[src/rtl/covert_tx_modulator.sv]
// Transmit side of the heater-based covert channel: a host frame (length + payload) is
// on/off keyed onto the heater bank one bit per BIT_PERIOD, then acknowledged over UART.
module covert_tx_modulator #(
  parameter int unsigned BIT_PERIOD  = 10_000_000,
  parameter int unsigned NUM_HEATERS = 64,
  parameter int unsigned MSG_DEPTH   = 16,
  parameter logic [7:0]  PREAMBLE    = 8'hAA,
  parameter logic [7:0]  ACK_BYTE    = 8'hA5
) (
  input  logic                   clk,
  input  logic                   rstn,
  input  logic [7:0]             rx_data,
  input  logic                   rx_ready,
  input  logic                   tx_busy,
  output logic [7:0]             tx_data,
  output logic                   tx_start,
  output logic [NUM_HEATERS-1:0] heater_en,
  output logic                   busy,
  output logic                   end_led
);

  localparam int PW = $clog2(BIT_PERIOD);
  localparam int AW = $clog2(MSG_DEPTH) + 1;
  localparam int IW = $clog2(MSG_DEPTH);
  localparam logic [PW-1:0] PERIOD_LAST = PW'(BIT_PERIOD - 1);

  typedef enum logic [2:0] {IDLE, LOAD, PRE, DATA, GAP, ACK, DONE} state_t;

  state_t          state_reg, state_next;
  logic [PW-1:0]   period_reg;
  logic [2:0]      bit_idx_reg;
  logic [7:0]      shift_reg;
  logic            heater_bit_reg;
  logic [AW-1:0]   len_reg;
  logic [AW-1:0]   wr_ptr_reg;
  logic [AW-1:0]   rd_ptr_reg;
  logic [7:0]      rd_data_reg;
  logic [7:0]      msg_mem [MSG_DEPTH];

  logic len_ok, bit_wrap, byte_end, load_done, wr_en;

  always_comb begin
    len_ok    = (rx_data != 8'd0) && (32'(rx_data) <= MSG_DEPTH);
    bit_wrap  = (period_reg == PERIOD_LAST);
    byte_end  = bit_wrap && (bit_idx_reg == 3'd0);
    load_done = (wr_ptr_reg == len_reg);
    wr_en     = (state_reg == LOAD) && !load_done && rx_ready;
  end

  always_comb begin
    state_next = state_reg;
    case (state_reg)
      IDLE: if (rx_ready && len_ok) state_next = LOAD;
      LOAD: if (load_done) state_next = PRE;
      PRE:  if (byte_end) state_next = DATA;
      DATA: if (byte_end && (rd_ptr_reg == len_reg)) state_next = GAP;
      GAP:  if (bit_wrap) state_next = ACK;
      ACK:  if (!tx_busy) state_next = DONE;
      DONE: state_next = IDLE;
      default: state_next = IDLE;
    endcase
  end

  always_ff @(posedge clk or negedge rstn) begin
    if (!rstn) state_reg <= IDLE;
    else       state_reg <= state_next;
  end

  // Message buffer: plain array with registered read so it maps onto block RAM.
  // rd_ptr runs one byte ahead of the byte being shifted, so the read latency is hidden.
  always_ff @(posedge clk) begin
    if (wr_en) msg_mem[wr_ptr_reg[IW-1:0]] <= rx_data;
    rd_data_reg <= msg_mem[rd_ptr_reg[IW-1:0]];
  end

  always_ff @(posedge clk or negedge rstn) begin
    if (!rstn) begin
      period_reg     <= '0;
      bit_idx_reg    <= '0;
      shift_reg      <= '0;
      heater_bit_reg <= 1'b0;
      len_reg        <= '0;
      wr_ptr_reg     <= '0;
      rd_ptr_reg     <= '0;
      tx_data        <= '0;
      tx_start       <= 1'b0;
      busy           <= 1'b0;
      end_led        <= 1'b0;
    end else begin
      tx_start <= 1'b0;
      case (state_reg)
        IDLE: begin
          if (state_next == LOAD) begin
            len_reg    <= AW'(rx_data);
            wr_ptr_reg <= '0;
            rd_ptr_reg <= '0;
            end_led    <= 1'b0;
            busy       <= 1'b1;
          end
        end
        LOAD: begin
          if (load_done) begin
            period_reg     <= '0;
            bit_idx_reg    <= 3'd7;
            shift_reg      <= PREAMBLE;
            heater_bit_reg <= PREAMBLE[7];
          end else if (rx_ready) begin
            wr_ptr_reg <= wr_ptr_reg + AW'(1);
          end
        end
        PRE, DATA: begin
          if (bit_wrap) begin
            period_reg <= '0;
            if (bit_idx_reg != 3'd0) begin
              bit_idx_reg    <= bit_idx_reg - 3'd1;
              heater_bit_reg <= shift_reg[6];
              shift_reg      <= {shift_reg[6:0], 1'b0};
            end else if ((state_reg == DATA) && (rd_ptr_reg == len_reg)) begin
              heater_bit_reg <= 1'b0;
            end else begin
              bit_idx_reg    <= 3'd7;
              shift_reg      <= rd_data_reg;
              heater_bit_reg <= rd_data_reg[7];
              rd_ptr_reg     <= rd_ptr_reg + AW'(1);
            end
          end else begin
            period_reg <= period_reg + PW'(1);
          end
        end
        GAP: begin
          if (bit_wrap) period_reg <= '0;
          else          period_reg <= period_reg + PW'(1);
        end
        ACK: begin
          if (!tx_busy) begin
            tx_data  <= ACK_BYTE;
            tx_start <= 1'b1;
          end
        end
        DONE: begin
          busy    <= 1'b0;
          end_led <= 1'b1;
        end
        default: ;
      endcase
    end
  end

  genvar gi;
  generate
    for (gi = 0; gi < NUM_HEATERS; gi++) begin : g_heater
      assign heater_en[gi] = heater_bit_reg;
    end
  endgenerate

endmodule

[config.mk]
export PLATFORM = asap7
export DESIGN_NAME = covert_tx_modulator
export DESIGN_NICKNAME = d
export VERILOG_FILES = /design/src/rtl/covert_tx_modulator.sv
export SDC_FILE = /design/constraint.sdc
export NUM_CORES = 1
export LEC_CHECK = 0
export BUFFER_PORTS_ARGS = -buffer_cell BUFx2_ASAP7_75t_R
export CORE_MARGIN = 1.2
export CORE_UTILIZATION = 30
export CORNER = WC
export CTS_CLUSTER_DIAMETER = 8
export DETAILED_ROUTE_END_ITERATION = 12
export HOLD_SLACK_MARGIN = 8.0
export PLACE_DENSITY = 0.48
export SKIP_LAST_GASP = 1
export SLEW_MARGIN = 20
export SYNTH_ARGS = -nofsm -noshare
export SYNTH_HDL_FRONTEND = slang
export SYNTH_SLANG_ARGS = --single-unit
[constraint.sdc]
# times in ps, capacitances in fF
create_clock -name clk -period 550 [get_ports clk]
set_input_delay 0 -clock clk [delete_from_list [all_inputs] [get_ports clk]]
set_output_delay 0 -clock clk [all_outputs]
set_load 2 [all_outputs]
[asap7_excerpts/config.mk]
# From asap7/config.mk (excerpt)
# The design's config.mk overrides what is set with ?=.
export DONT_USE_CELLS          = *x1p*_ASAP7* *xp*_ASAP7*
export DONT_USE_CELLS          += SDF* ICG*
export MIN_ROUTING_LAYER       ?= M2
export MIN_CLK_ROUTING_LAYER   ?= M4
export MAX_ROUTING_LAYER       ?= M7
[asap7_excerpts/tech.lef]
# From asap7/lef/asap7_tech_1x_201209.lef (excerpt)
LAYER M1
  TYPE ROUTING ;
  DIRECTION VERTICAL ;
  PITCH 0.036 ;
  WIDTH 0.018 ;
END M1
LAYER M2
  TYPE ROUTING ;
  DIRECTION HORIZONTAL ;
  WIDTH 0.018 ;
  PITCH 0.045 0.036 ;
END M2
LAYER M3
  TYPE ROUTING ;
  DIRECTION VERTICAL ;
  PITCH 0.036 ;
  WIDTH 0.018 ;
END M3
LAYER M4
  TYPE ROUTING ;
  DIRECTION HORIZONTAL ;
  PITCH 0.048 ;
  WIDTH 0.024 ;
END M4
LAYER M5
  TYPE ROUTING ;
  DIRECTION VERTICAL ;
  PITCH 0.048 ;
  WIDTH 0.024 ;
END M5
LAYER M6
  TYPE ROUTING ;
  DIRECTION HORIZONTAL ;
  PITCH 0.064 ;
  WIDTH 0.032 ;
END M6
LAYER M7
  TYPE ROUTING ;
  DIRECTION VERTICAL ;
  PITCH 0.064 ;
  WIDTH 0.032 ;
  TYPE ROUTING ;
  DIRECTION VERTICAL ;
END M7
# From asap7/lef/asap7sc7p5t_28_R_1x_220121a.lef (excerpt)
SITE asap7sc7p5t
  CLASS CORE ;
  SIZE 0.054 BY 0.270 ;
END asap7sc7p5t
[asap7_excerpts/setRC.tcl]
# From asap7/setRC.tcl (excerpt)
# Resistance in kohm and capacitance in fF, per um of wire. Final timing uses extracted values instead.
set_layer_rc -layer M2 -resistance 4.62311E-02 -capacitance 1.84542E-01
set_layer_rc -layer M3 -resistance 3.63251E-02 -capacitance 1.53955E-01
set_layer_rc -layer M4 -resistance 2.03083E-02 -capacitance 1.89434E-01
set_layer_rc -layer M5 -resistance 1.93005E-02 -capacitance 1.71593E-01
set_layer_rc -layer M6 -resistance 1.18619E-02 -capacitance 1.76146E-01
set_layer_rc -layer M7 -resistance 1.25311E-02 -capacitance 1.47030E-01
set_wire_rc -signal -resistance 3.23151E-02 -capacitance 1.73323E-01
set_wire_rc -clock -resistance 5.13971E-02 -capacitance 1.44549E-01
[asap7_excerpts/cells.lib]
/* Excerpt of the cell library that the flow read, with its values unchanged. It holds, for a
   selection of cell families, the type with the most total area after synthesis (run 1). It also
   covers part of the worst setup path after synthesis (run 1). Some of that path's arcs have their
   delay table, with only the index points near the path's slews and loads. Where several tables fit
   an arc's edges, the slowest sets its delay; tables that set no delay on this path are left out.
   The other tables are samples, cut to their first index points. All files have the units and
   conditions of the first. Other cells, attributes and tables are omitted. */
/* asap7/lib/NLDM/asap7sc7p5t_INVBUF_RVT_SS_nldm_220122.lib.gz */
library (asap7sc7p5t_INVBUF_RVT_SS_nldm_211120) {
  delay_model : table_lookup;
  capacitive_load_unit (1,ff);
  leakage_power_unit : "1pW";
  time_unit : "1ps";
  voltage_unit : "1V";
  input_threshold_pct_fall : 50;
  input_threshold_pct_rise : 50;
  nom_temperature : 100;
  nom_voltage : 0.63;
  output_threshold_pct_fall : 50;
  output_threshold_pct_rise : 50;
  slew_lower_threshold_pct_fall : 10;
  slew_lower_threshold_pct_rise : 10;
  slew_upper_threshold_pct_fall : 90;
  slew_upper_threshold_pct_rise : 90;
  operating_conditions (PVT_0P63V_100C) {
    process : 1;
    temperature : 100;
    voltage : 0.63;
  }
  lu_table_template (delay_template_7x7_x1) {
    variable_1 : input_net_transition;
    variable_2 : total_output_net_capacitance;
  }
  cell (BUFx3_ASAP7_75t_R) {
    area : 0.08748;
    pin (Y) {
      direction : output;
      function : "A";
      max_capacitance : 92.16;
      timing () {
        related_pin : "A";
        timing_sense : positive_unate;
        timing_type : combinational;
        cell_fall (delay_template_7x7_x1) {
          index_1 ("20, 40");
          index_2 ("1.44, 2.88, 5.76");
          values ( \
            "30.0864, 33.4763, 39.1304", \
            "37.0392, 40.4033, 46.0787" \
          );
        }
      }
    }
    pin (A) {
      direction : input;
      capacitance : 0.587707;
    }
  }
}
/* asap7/lib/NLDM/asap7sc7p5t_OA_RVT_SS_nldm_211120.lib.gz */
library (asap7sc7p5t_OA_RVT_SS_nldm_211120) {
  lu_table_template (delay_template_7x7_x1) {
    variable_1 : input_net_transition;
    variable_2 : total_output_net_capacitance;
  }
  cell (OA211x2_ASAP7_75t_R) {
    area : 0.11664;
    pin (Y) {
      direction : output;
      function : "(A1 * B * C) + (A2 * B * C)";
      max_capacitance : 92.16;
      timing () {
        related_pin : "A1";
        timing_sense : positive_unate;
        timing_type : combinational;
        cell_fall (delay_template_7x7_x1) {
          index_1 ("10, 20");
          index_2 ("1.44, 2.88");
          values ( \
            "49.9649, 56.0692", \
            "52.2261, 58.3237" \
          );
        }
      }
    }
    pin (A1) {
      direction : input;
      capacitance : 0.452518;
    }
    pin (A2) {
      direction : input;
      capacitance : 0.481403;
    }
    pin (B) {
      direction : input;
      capacitance : 0.364942;
    }
    pin (C) {
      direction : input;
      capacitance : 0.375156;
    }
  }
  cell (OA21x2_ASAP7_75t_R) {
    area : 0.10206;
    leakage_power () {
      value : 2495.68;
    }
    pin (Y) {
      direction : output;
      function : "(A1 * B) + (A2 * B)";
      max_capacitance : 92.16;
    }
    pin (A1) {
      direction : input;
      capacitance : 0.513005;
    }
    pin (A2) {
      direction : input;
      capacitance : 0.542924;
    }
    pin (B) {
      direction : input;
      capacitance : 0.531608;
    }
  }
}
/* asap7/lib/NLDM/asap7sc7p5t_SEQ_RVT_SS_nldm_220123.lib */
library (asap7sc7p5t_SEQ_RVT_SS_nldm_220123) {
  lu_table_template (delay_template_7x7) {
    variable_1 : input_net_transition;
    variable_2 : total_output_net_capacitance;
  }
  power_lut_template (passive_power_template_7x1) {
    variable_1 : input_transition_time;
  }
  cell (DFFASRHQNx1_ASAP7_75t_R) {
    area : 0.37908;
    pin (QN) {
      direction : output;
      function : "IQN";
      max_capacitance : 46.08;
      timing () {
        related_pin : "CLK";
        timing_sense : non_unate;
        timing_type : rising_edge;
        cell_fall (delay_template_7x7) {
          index_1 ("5, 10, 20");
          index_2 ("0.72, 1.44");
          values ( \
            "80.3453, 89.6984", \
            "82.1774, 91.5516", \
            "85.879, 95.2297" \
          );
        }
      }
    }
    pin (CLK) {
      direction : input;
      capacitance : 0.433982;
    }
    pin (D) {
      direction : input;
      capacitance : 0.527811;
    }
    pin (RESETN) {
      direction : input;
      capacitance : 0.704025;
    }
    pin (SETN) {
      direction : input;
      capacitance : 1.02641;
    }
    ff (IQN,IQNN) {
      clear : "!SETN";
      clocked_on : "CLK";
      next_state : "!D";
      preset : "!RESETN";
    }
  }
  cell (DFFHQNx1_ASAP7_75t_R) {
    area : 0.2916;
    leakage_power () {
      value : 3148.24;
    }
    pin (QN) {
      direction : output;
      function : "IQN";
      max_capacitance : 46.08;
    }
    pin (CLK) {
      direction : input;
      capacitance : 0.446638;
      internal_power () {
        when : "(!D * !QN)";
        fall_power (passive_power_template_7x1) {
          index_1 ("5, 10, 20");
          values ( \
            "0.451302, 0.449199, 0.445102" \
          );
        }
      }
    }
    pin (D) {
      direction : input;
      capacitance : 0.524726;
    }
    ff (IQN,IQNN) {
      clocked_on : "CLK";
      next_state : "!D";
    }
  }
}
/* asap7/lib/NLDM/asap7sc7p5t_SIMPLE_RVT_SS_nldm_211120.lib.gz */
library (asap7sc7p5t_SIMPLE_RVT_SS_nldm_211120) {
  lu_table_template (delay_template_7x7_x1) {
    variable_1 : input_net_transition;
    variable_2 : total_output_net_capacitance;
  }
  cell (AND2x4_ASAP7_75t_R) {
    area : 0.1458;
    pin (Y) {
      direction : output;
      function : "(A * B)";
      max_capacitance : 184.32;
      timing () {
        related_pin : "B";
        timing_sense : positive_unate;
        timing_type : combinational;
        cell_rise (delay_template_7x7_x1) {
          index_1 ("5, 10, 20");
          index_2 ("2.88, 5.76, 11.52");
          values ( \
            "26.8267, 32.4582, 42.4142", \
            "28.371, 33.9928, 43.9533", \
            "31.7077, 37.3114, 47.2811" \
          );
        }
      }
    }
    pin (A) {
      direction : input;
      capacitance : 0.952813;
    }
    pin (B) {
      direction : input;
      capacitance : 0.914873;
    }
  }
  cell (NAND2x1_ASAP7_75t_R) {
    area : 0.08748;
    leakage_power () {
      value : 1019.9;
    }
    pin (Y) {
      direction : output;
      function : "(!A) + (!B)";
      max_capacitance : 46.08;
    }
    pin (A) {
      direction : input;
      capacitance : 0.924899;
    }
    pin (B) {
      direction : input;
      capacitance : 0.924444;
    }
  }
  cell (OR5x1_ASAP7_75t_R) {
    area : 0.11664;
    pin (Y) {
      direction : output;
      function : "(A) + (B) + (C) + (D) + (E)";
      max_capacitance : 46.08;
      timing () {
        related_pin : "E";
        timing_sense : positive_unate;
        timing_type : combinational;
        cell_fall (delay_template_7x7_x1) {
          index_1 ("20, 40");
          index_2 ("0.72, 1.44");
          values ( \
            "73.7134, 80.7947", \
            "76.7967, 83.8743" \
          );
        }
      }
    }
    pin (A) {
      direction : input;
      capacitance : 0.483058;
    }
    pin (B) {
      direction : input;
      capacitance : 0.434739;
    }
    pin (C) {
      direction : input;
      capacitance : 0.433194;
    }
    pin (D) {
      direction : input;
      capacitance : 0.434474;
    }
    pin (E) {
      direction : input;
      capacitance : 0.47167;
    }
  }
  cell (XOR2x2_ASAP7_75t_R) {
    area : 0.16038;
    pin (Y) {
      direction : output;
      function : "(A * !B) + (!A * B)";
      max_capacitance : 92.16;
      timing () {
        related_pin : "A";
        timing_sense : positive_unate;
        timing_type : combinational;
        when : "!B";
        cell_fall (delay_template_7x7_x1) {
          index_1 ("20, 40");
          index_2 ("1.44, 2.88");
          values ( \
            "43.9556, 49.5256", \
            "50.4115, 55.9178" \
          );
        }
      }
    }
    pin (A) {
      direction : input;
      capacitance : 0.847255;
    }
    pin (B) {
      direction : input;
      capacitance : 0.901156;
    }
  }
}
== Use of the excerpt's cells after synthesis (run 1) ==
{| class="wikitable"
|+ Cells by type
! cell type !! number !! area of all instances (sq um)
|-
| DFFHQNx1 || 136 || 39.658
|-
| DFFASRHQNx1 || 57 || 21.608
|-
| NAND2x1 || 180 || 15.746
|-
| OA21x2 || 139 || 14.186
|-
| OA211x2 || 63 || 7.348
|-
| XOR2x2 || 14 || 2.245
|-
| OR5x1 || 11 || 1.283
|-
| BUFx3 || 13 || 1.137
|-
| AND2x4 || 1 || 0.146
|-
| types not in the excerpt (22) || 530 || 42.836
|-
| all cells || 1144 || 146.194
|}

== Cell delays on the worst setup path before layout (run 1) ==
Ideal clock, no wire load.

* Path type: reg2reg
* Clock arrival at the launching flip-flop: 0.0 ps

{| class="wikitable"
|+ Arc by arc
! cell type !! timing arc !! edge in and out !! input transition (ps) !! fanout !! load capacitance (fF) !! arc delay (ps)
|-
| DFFASRHQNx1 || CLK -> QN || rise -> fall || 0.0 || 1 || 0.59 || 76.8
|-
| BUFx3 || A -> Y || fall -> fall || 33.2 || 9 || 5.05 || 42.3
|-
| XOR2x2 || A -> Y || fall -> fall || 24.4 || 2 || 1.63 || 46.1
|-
| OR5x1 || E -> Y || fall -> fall || 20.4 || 1 || 0.59 || 72.5
|-
| BUFx3 || A -> Y || fall -> fall || 24.6 || 6 || 3.42 || 36.1
|-
| OA211x2 || A1 -> Y || fall -> fall || 19.1 || 2 || 1.09 || 50.6
|-
| BUFx3 || A -> Y || fall -> fall || 22.9 || 10 || 5.14 || 38.9
|-
| OR5x1 || D -> Y || fall -> fall || 24.5 || 3 || 2.31 || 87.2
|-
| XOR2x2 || B -> Y || fall -> rise || 43.5 || 1 || 0.91 || 58.6
|-
| AND2x4 || B -> Y || rise -> rise || 17.0 || 1 || 0.53 || 26.1
|}

* Arrival: 535.4 ps
* Required time: 516.7 ps
* Slack: -18.7 ps

==> results of run 1 <==
## final timing paths
path                       slack, ps  depth (start not counted)              to          start
max                               21                          7   period_reg[5]  wr_ptr_reg[4]
min                                8                          6   period_reg[3]           rstn
max reg2reg                       21                          7   period_reg[5]  wr_ptr_reg[4]
min reg2reg                       84                          1    shift_reg[5]   shift_reg[5]
max in group asynchronous        488                          6  period_reg[19]           rstn
min in group clk                  21                          4  msg_mem[10][5]     rx_data[5]
## stage by stage
| step | power, uW | TNS [ps] |
|---|---|---|
| 2_1_floorplan | 1320 | -12.70 |
| 3_3_place_gp | 1406 | 0 |
| 3_5_place_dp | 1406 | 0 |
| 4_1_cts | 1781 | 0 |
| 5_1_grt | 1841 | 0 |
| 6_report | 1774 | 0 |
## cells in the final DEF (no fill, tap or decap), types with 17 or more instances in the layout
cell and n:
AO21x1 77, OR4x1 17, OA211x2 63, NOR2x1 21
NAND2x1 179, DFFHQNx1 136, AND2x2 30, INVx1 96
DFFASRHQNx1 57, BUFx2 145, OR3x1 39, AND3x1 33
TIEHIx1 57, OA21x2 139
## cells by family after synthesis
family          Yosys count
simple gates            361
compound gates          310
buf+inv                 256
flops                   193
xor+xnor                 22
other cells               2
## per-layer routing
layer  up-vias  wire [um]  track usage  share of wire
M6           0          0            0              0
M2        5583       1524       0.1674           0.47
M1        3865          -            -              -
M4          37        215      0.01962          0.067
M7           -          0            0              0
M5           0         36      0.01108          0.011
M3         335       1456       0.1221           0.45
## worst max-delay path, cell delays in order, from the launching register on
cell	delay (ps)
DFFASRHQNx1	96
XOR2x2	54
OR5x1	79
OA211x2	78
BUFx2	58
OR4x1	70
NAND2x1	20
AND3x1	38
## repair_timing
action / CTS / global route
setup buffers: 0 / 0
hold buffers: 22 / 0
endpoints found under the setup margin: 0 / 21
endpoints found under the hold margin: 175 / 0
## power by group through the flow
stage | registers, uW | logic, uW | clock network [uW]
after floorplan | 610 | 710 | 0
after global placement | 617 | 789 | 0
after detailed placement | 617 | 790 | 0
after CTS | 607 | 794 | 379
after global routing | 615 | 837 | 390
final | 607 | 793 | 374
## final cells by class
cell class / instances / share of cell area
sequential: 193 / 0.3733
multi-input combinational: 693 / 0.4197
inverter: 97 / 0.02594
timing repair buffer: 168 / 0.08121
tap: 162 / 0.02879
tie: 61 / 0.01626
clock buffer: 23 / 0.04416
clock inverter: 9 / 0.01057
==> results_dict.tcl, run 1 <==
set metrics [dict create \
    yosysWarnings 1 \
    hold_slack_ps 8.041 \
    cts-root-buf "BUFx8" \
    comb_power_share 0.447 \
    p_leak_uw 1.903 \
    core_region_area_um2 481.8 \
    synthSimpleGateAreaFrac 0.2253 \
    yosysSeqAreaShare 0.4191 \
    max_clock_freq_mhz 1889 \
    syn_area_um2 146.2 \
    placed_area_um2 152.9 \
    syn_avg_cell_area_um2 0.1278 \
    pwr-share-seq 0.342 \
    finClkSkew_ps 10.79 \
    syn_to_final_growth_pct 12.25 \
    finalCriticalPeriod_ps 529.4 \
    fillers 2229 \
    synth_area_leader_cell "DFFHQNx1" \
    post-place-ws_ps 20.09 \
    worst_pin_slew_ps 219.2 \
    max_cap_viol_count 0 \
    synth.area.top_cells "DFFHQNx1, DFFASRHQNx1, NAND2x1" \
    slew_headroom 0.3151 \
    clockPowerShare 0.211 \
    die-area_um2 599.0 \
    start_util 0.3034 \
    post-route-period-util 0.9625 \
    die_width_um 24.48 \
    powerDensity_mw_per_mm2 10810 \
    numClockSinks 193 \
    drt-total-wl_um 3233 \
    grt_util_all_layers 0.06545 \
    post-route-worst-setup-slack_ps 20.64 \
    cts_made_buffers 17 \
    firstDrtPassIters 4 \
    fin_util 0.3406 \
    cts_tree "built" \
    grt.overflow.total 0 \
    postSynthCellCount 1144 \
    rsz0062_at_grt "false" \
    synth_comb_area_leader "simple AND/OR/NAND/NOR gates" \
    cts_max_level 4 \
    final_cells 1406 \
    row_count 81 \
    portBuffers 82 \
    wl_per_cell_um 2.299 \
    ys_types 31 \
    worstSetupStartpointType "flip-flop" \
    largest_reg_flops 128 \
    yosysMostFrequentCell "NAND2x1" \
    p_int_uw 1183 \
    drtIter0Drc 236 \
    crit_arrival_ps 611 \
    via_per_inst 6.984 \
    grt_max_degree 56 \
    maxSlewViolCount 0 \
    ys_top_cells_by_count "NAND2x1, BUFx2, OA21x2, DFFHQNx1, INVx1" \
    synth_compound_area_frac 0.2213 \
    cts_buffer_depth 2 \
    post-dp-hpwl_um 2197 \
    synth_flop_cell "DFFHQNx1" \
    ir_drop_v 0.004320 \
    antenna_left 0 \
    critPathRequiredTime_ps 632 \
    path_max_fanout 11 \
    hold_class "in2async" \
    drc 0 \
    synthAdderAreaFrac 0 \
    num-nets-final 1243 \
    vias 9820 \
    path_class "reg2reg" \
    finalInstanceArea_um2 164.1 \
    multi_input_area_um2 68.88 \
    final_layout_size_suffix_gt1_frac 0.3762 \
    clock_latency_ps 117 \
    p_sw_uw 588.5 \
    synth-xor-area-share 0.02413 \
    regArea_um2 61.27 \
    gp_congestion 0.5439 \
    status "finished, final reports clean" \
    die-height_um 24.48 \
    setup.worst_path.end_class "flip-flop" \
    hold_violations 0 \
    async_flop_share 0.2953 \
    ys_seq_elements 193 \
    grt_pass1_wl_um 4866 \
    ios 87 \
    insertedDiodeCount 0 \
    dp_cells 1350 \
    grt_pass1_vias 8677 \
    synth_top_area_share 0.2713 \
    p_sw_frac 0.3318 \
    setup_viol 0 \
    clk_pin_slew_ps 21 \
]
Power figures use the tool's default switching activity.
==> inputs of run 2 (changes only) <==
--- a/config.mk
+++ b/config.mk
@@ -6,13 +6,15 @@
 export NUM_CORES = 1
 export LEC_CHECK = 0
 export BUFFER_PORTS_ARGS = -buffer_cell BUFx2_ASAP7_75t_R
+export CELL_PAD_IN_SITES_DETAIL_PLACEMENT = 1
+export CELL_PAD_IN_SITES_GLOBAL_PLACEMENT = 2
 export CORE_MARGIN = 1.2
 export CORE_UTILIZATION = 30
 export CORNER = WC
 export CTS_CLUSTER_DIAMETER = 8
 export DETAILED_ROUTE_END_ITERATION = 12
 export HOLD_SLACK_MARGIN = 8.0
-export PLACE_DENSITY = 0.48
+export PLACE_DENSITY = 0.66
 export SKIP_LAST_GASP = 1
 export SLEW_MARGIN = 20
 export SYNTH_ARGS = -nofsm -noshare
==> results_dict.tcl, run 2 (synthesis results as in run 1) <==
set metrics [dict create \
    status "finished, final reports clean" \
    layout_common_cells "NAND2x1, BUFx2, OA21x2, DFFHQNx1, INVx1" \
    portBuffers 82 \
    fillers 2712 \
    gp_congestion 0.5215 \
    hold_class "in2async" \
    cts_setup_buffers 0 \
    critPathRequiredTime_ps 631 \
    path_class "reg2reg" \
    maxSlewViolCount 0 \
    numClockSinks 193 \
    max_clock_freq_mhz 1880 \
    wl_per_cell_um 2.427 \
    setup.worst_path.end_class "flip-flop" \
    die-height_um 24.48 \
    vias 9937 \
    clk_pin_slew_ps 21 \
    cts_max_level 4 \
    via_per_inst 7.058 \
    reg2reg_slack_ps 18 \
    firstDrtPassIters 3 \
    insertedDiodeCount 0 \
    multi_input_area_um2 68.93 \
    row_count 81 \
    grt.overflow.total 0 \
    finalCriticalPeriod_ps 532.0 \
    path_max_fanout 8 \
    core_region_area_um2 481.8 \
    drc 0 \
    final_layout_size_suffix_gt1_frac 0.3780 \
    finClkSkew_ps 9.112 \
    final_cells 1408 \
    die_width_um 24.48 \
    dp_cells 1351 \
    post-dp-hpwl_um 2300 \
    grt_pass1_wl_um 5195 \
    p_leak_uw 1.887 \
    regArea_um2 61.27 \
    grt_max_degree 87 \
    fin_util 0.3395 \
    cts_tree "built" \
    slew_headroom 0.3485 \
    antenna_left 0 \
    max_cap_viol_count 0 \
    post-place-ws_ps 9.422 \
    post-route-worst-setup-slack_ps 17.98 \
    cts_made_buffers 17 \
    drtIter0Drc 164 \
    grt_pass1_vias 9324 \
    clock_latency_ps 117 \
    ios 87 \
    layout_commonest_cell "NAND2x1" \
    post-route-period-util 0.9673 \
    syn_to_final_growth_pct 11.89 \
    cts_buffer_depth 2 \
    hold_violations 0 \
    grt_util_all_layers 0.06962 \
    die-area_um2 599.0 \
    ir_drop_v 0.003923 \
    drt-total-wl_um 3417 \
    worst_pin_slew_ps 208.5 \
    num-nets-final 1245 \
    largest_reg_flops 128 \
    total_power_uw 1767 \
    setup_viol 0 \
    cts-root-buf "BUFx8" \
    rsz0062_at_grt "false" \
    powerDensity_mw_per_mm2 10800 \
    worstSetupStartpointType "flip-flop" \
    crit_arrival_ps 613 \
    start_util 0.3034 \
]
-- run 2: cell count changes in the layout (fill, tap and decap cells not counted), moves of 2 or more --
cell,delta
BUFx10,+3
BUFx2,+5
BUFx24,-2
BUFx3,+2
BUFx4f,-2
BUFx5,-5
BUFx6f,+2
BUFx8,+2
CKINVDCx6p67,-2
-- run 2: power by group --
part	leakage, uW	internal [uW]	switching [uW]
sequential	0.557	528	79.6
clock	0.162	217	136
combinational	1.17	430	374
-- run 2: per-stage QoR --
| stage | cell area, um^2 | hold slack [ps] | TNS, ps |
|---|---|---|---|
| finish | 163.6 | 5.534 | 0 |
| global route | 163.6 | 8.581 | 0 |
| CTS | 162.9 | 8.379 | 0 |
| detailed placement | 152.9 | 44.91 | 0 |
| global placement | 152.9 | 45.02 | 0 |
| floorplan | 148.8 | -28.25 | -12.70 |
-- run 2: path summary, 6_finish.rpt --
| path | startpoint | endpoint | cells after the start |
|---|---|---|---|
| worst min register to register | shift_reg[5] | shift_reg[5] | 1 |
| worst min-delay path | rstn | state_reg[0] | 6 |
| max in group asynchronous | rstn | state_reg[2] | 7 |
| min in group clk | tx_busy | state_reg[0] | 5 |
| worst max-delay path | wr_ptr_reg[4] | period_reg[7] | 7 |
| worst max register to register | wr_ptr_reg[4] | period_reg[7] | 7 |
-- run 2: worst max-delay path: stages (launching register included) --
cell	delay, ps
DFFASRHQNx1	98
XOR2x2	55
OR5x1	79
OA211x2	73
BUFx2	54
OR3x1	55
XOR2x2	53
AND2x2	29
-- run 2: area by class of cell --
cell class,count,area share
Tap cell,162,0.02888
Multi-Input combinational cell,693,0.4214
Inverter,97,0.02603
Clock inverter,7,0.007844
Timing Repair Buffer,170,0.08227
Sequential cell,193,0.3745
Tie cell,61,0.01631
Clock buffer,25,0.04270
-- run 2: what timing repair did --
action / CTS / global route
setup endpoints to repair: 0 / 60
hold endpoints to repair: 175 / 1
hold buffers: 23 / 1
-- run 2: per-layer routing --
metal	vias to the layer above	wire, um	global-route usage
M5	0	32	0.01176
M3	300	1581	0.1343
M6	0	0	0
M7	-	0	0
M2	5742	1593	0.1743
M1	3869	-	-
M4	26	209	0.01897
==> inputs of run 3 (changes only) <==
--- a/config.mk
+++ b/config.mk
@@ -9,12 +9,12 @@
 export CELL_PAD_IN_SITES_DETAIL_PLACEMENT = 1
 export CELL_PAD_IN_SITES_GLOBAL_PLACEMENT = 2
 export CORE_MARGIN = 1.2
-export CORE_UTILIZATION = 30
+export CORE_UTILIZATION = 36
 export CORNER = WC
 export CTS_CLUSTER_DIAMETER = 8
 export DETAILED_ROUTE_END_ITERATION = 12
 export HOLD_SLACK_MARGIN = 8.0
-export PLACE_DENSITY = 0.66
+export PLACE_DENSITY = 0.77
 export SKIP_LAST_GASP = 1
 export SLEW_MARGIN = 20
 export SYNTH_ARGS = -nofsm -noshare
==> results_dict.tcl, run 3 (synthesis results as in run 1) <==
set metrics [dict create \
    crit_arrival_ps 640 \
    crit_slowest_cell "DFFASRHQNx1" \
    worstSetupStartpointType "flip-flop" \
    post-route-period-util 0.9723 \
    hp-start "rx_data[5]" \
    layout_commonest_cell "NAND2x1" \
    cts_max_level 4 \
    clockPowerShare 0.180 \
    r2r-start "wr_ptr_reg[4]" \
    cts_tree "built" \
    slew_headroom 0.2833 \
    cts-root-buf "BUFx4" \
    cts_made_buffers 17 \
    hold_slack_ps 16.33 \
    p_sw_uw 576.1 \
    grt_max_degree 82 \
    finClkSkew_ps 9.652 \
    start_util 0.3642 \
    final_layout_size_suffix_gt1_frac 0.3799 \
    ir_drop_v 0.003126 \
    ios 87 \
    portBuffers 82 \
    clock_latency_ps 130 \
    setup.worst_path.end_class "flip-flop" \
    comb_power_share 0.467 \
    max_clock_freq_mhz 1870 \
    drc 0 \
    grt_pass1_wl_um 5008 \
    powerDensity_mw_per_mm2 10570 \
    vias 9982 \
    max_cap_viol_count 0 \
    worst_pin_slew_ps 229.4 \
    status "finished, final reports clean" \
    hold_violations 0 \
    drtIter0Drc 207 \
    path_delay_family "simple AND/OR/NAND/NOR gates" \
    syn_to_final_growth_pct 11.12 \
    grt_util_all_layers 0.07737 \
    maxSlewViolCount 0 \
    numClockSinks 193 \
    p_int_uw 1139 \
    setup_viol 0 \
    gp_congestion 0.5546 \
    cp.buffers_inverters 2 \
    die-height_um 22.55 \
    fillers 2432 \
    drt-total-wl_um 3259 \
    largest_reg_flops 128 \
    pwr-share-seq 0.353 \
    core_region_area_um2 401.4 \
    wl_per_cell_um 2.326 \
    layout_common_cells "NAND2x1, BUFx2, OA21x2, DFFHQNx1, INVx1" \
    grt.overflow.total 0 \
    finalCriticalPeriod_ps 534.8 \
    reg2reg_slack_ps 15 \
    critPathRequiredTime_ps 655 \
    cts_setup_buffers 0 \
    path_class "reg2reg" \
    via_per_inst 7.125 \
    r2r-end "msg_mem[8][4]" \
    firstDrtPassIters 4 \
    path_max_fanout 13 \
    p_sw_frac 0.3355 \
    fin_tns_setup_ps 0 \
    hold_class "in2reg" \
    cts_buffer_depth 2 \
    worstPathCellList "XOR2x2 > OR5x1 > BUFx2 > AND5x1 > BUFx6f > NAND2x1 > OA21x2" \
    num-nets-final 1253 \
    min_to "msg_mem[2][5]" \
    dp_cells 1336 \
    insertedDiodeCount 0 \
    crit_path_max_incr_delay_ps 103 \
    p_leak_uw 1.877 \
    clk_pin_slew_ps 29 \
    post-dp-hpwl_um 2213 \
    post-route-worst-setup-slack_ps 15.23 \
    grt_pass1_vias 9255 \
    final_cells 1401 \
    antenna_left 0 \
    row_count 74 \
    post-place-ws_ps 9.791 \
    total_power_uw 1717 \
    die-area_um2 508.5 \
    rsz0062_at_grt "false" \
    min_path_cells 5 \
    die_width_um 22.55 \
    r2r_cells 7 \
]
## run 3: metrics by stage
step	utilization	instance area (um^2)
2_1_floorplan	-	148.8
3_3_place_gp	0.3797	152.4
3_5_place_dp	0.3808	152.8
4_1_cts	0.4039	162.1
5_1_grt	0.4048	162.5
6_report	0.4048	162.5
## run 3: worst reg2reg max path, stage by stage, from the launching register on
cell         delay [ps]
DFFASRHQNx1         103
XOR2x2               56
OR5x1                77
BUFx2                45
AND5x1               52
BUFx6f               44
NAND2x1              80
OA21x2               58
## run 3: final cells by class
type                            instances  area, um^2  share of cell area
Multi-Input combinational cell        693       68.88              0.4240
Sequential cell                       193       61.27              0.3771
Timing Repair Buffer                  178       14.20             0.08742
Clock buffer                           24       5.832             0.03590
Tap cell                              148       4.316             0.02657
Inverter                               97       4.257             0.02621
Tie cell                               61       2.668             0.01642
Clock inverter                          7       1.035            0.006372
## run 3: routing by layer
metal	routed length, um	track usage	up-vias
M7	0	0	-
M6	0	0	0
M5	42	0.01481	0
M4	200	0.01702	37
M3	1563	0.1534	391
M2	1454	0.1909	5670
M1	-	-	3884
## run 3: how the worst max path moves through the flow
stage,start,endpoint,depth (start not counted)
after floorplan,len_reg[4],period_reg[13],8
after global placement,wr_ptr_reg[4],msg_mem[10][1],8
after detailed placement,wr_ptr_reg[4],msg_mem[11][1],8
after CTS,wr_ptr_reg[4],msg_mem[10][1],8
after global routing,wr_ptr_reg[4],msg_mem[5][7],7
final,wr_ptr_reg[4],msg_mem[8][4],7
## run 3: power by group through the flow
| stage | clock [uW] | combinational, uW | sequential, uW |
|---|---|---|---|
| after floorplan | 0 | 710 | 610 |
| after global placement | 0 | 789 | 618 |
| after detailed placement | 0 | 798 | 618 |
| after CTS | 313 | 803 | 608 |
| after global routing | 323 | 846 | 614 |
| final | 309 | 802 | 606 |
## run 3: repair_timing
| item | 4_1_cts | 5_1_grt |
|---|---|---|
| endpoints found under the hold margin | 195 | 1 |
| setup endpoints to repair | 0 | 40 |
| hold buffers | 31 | 1 |
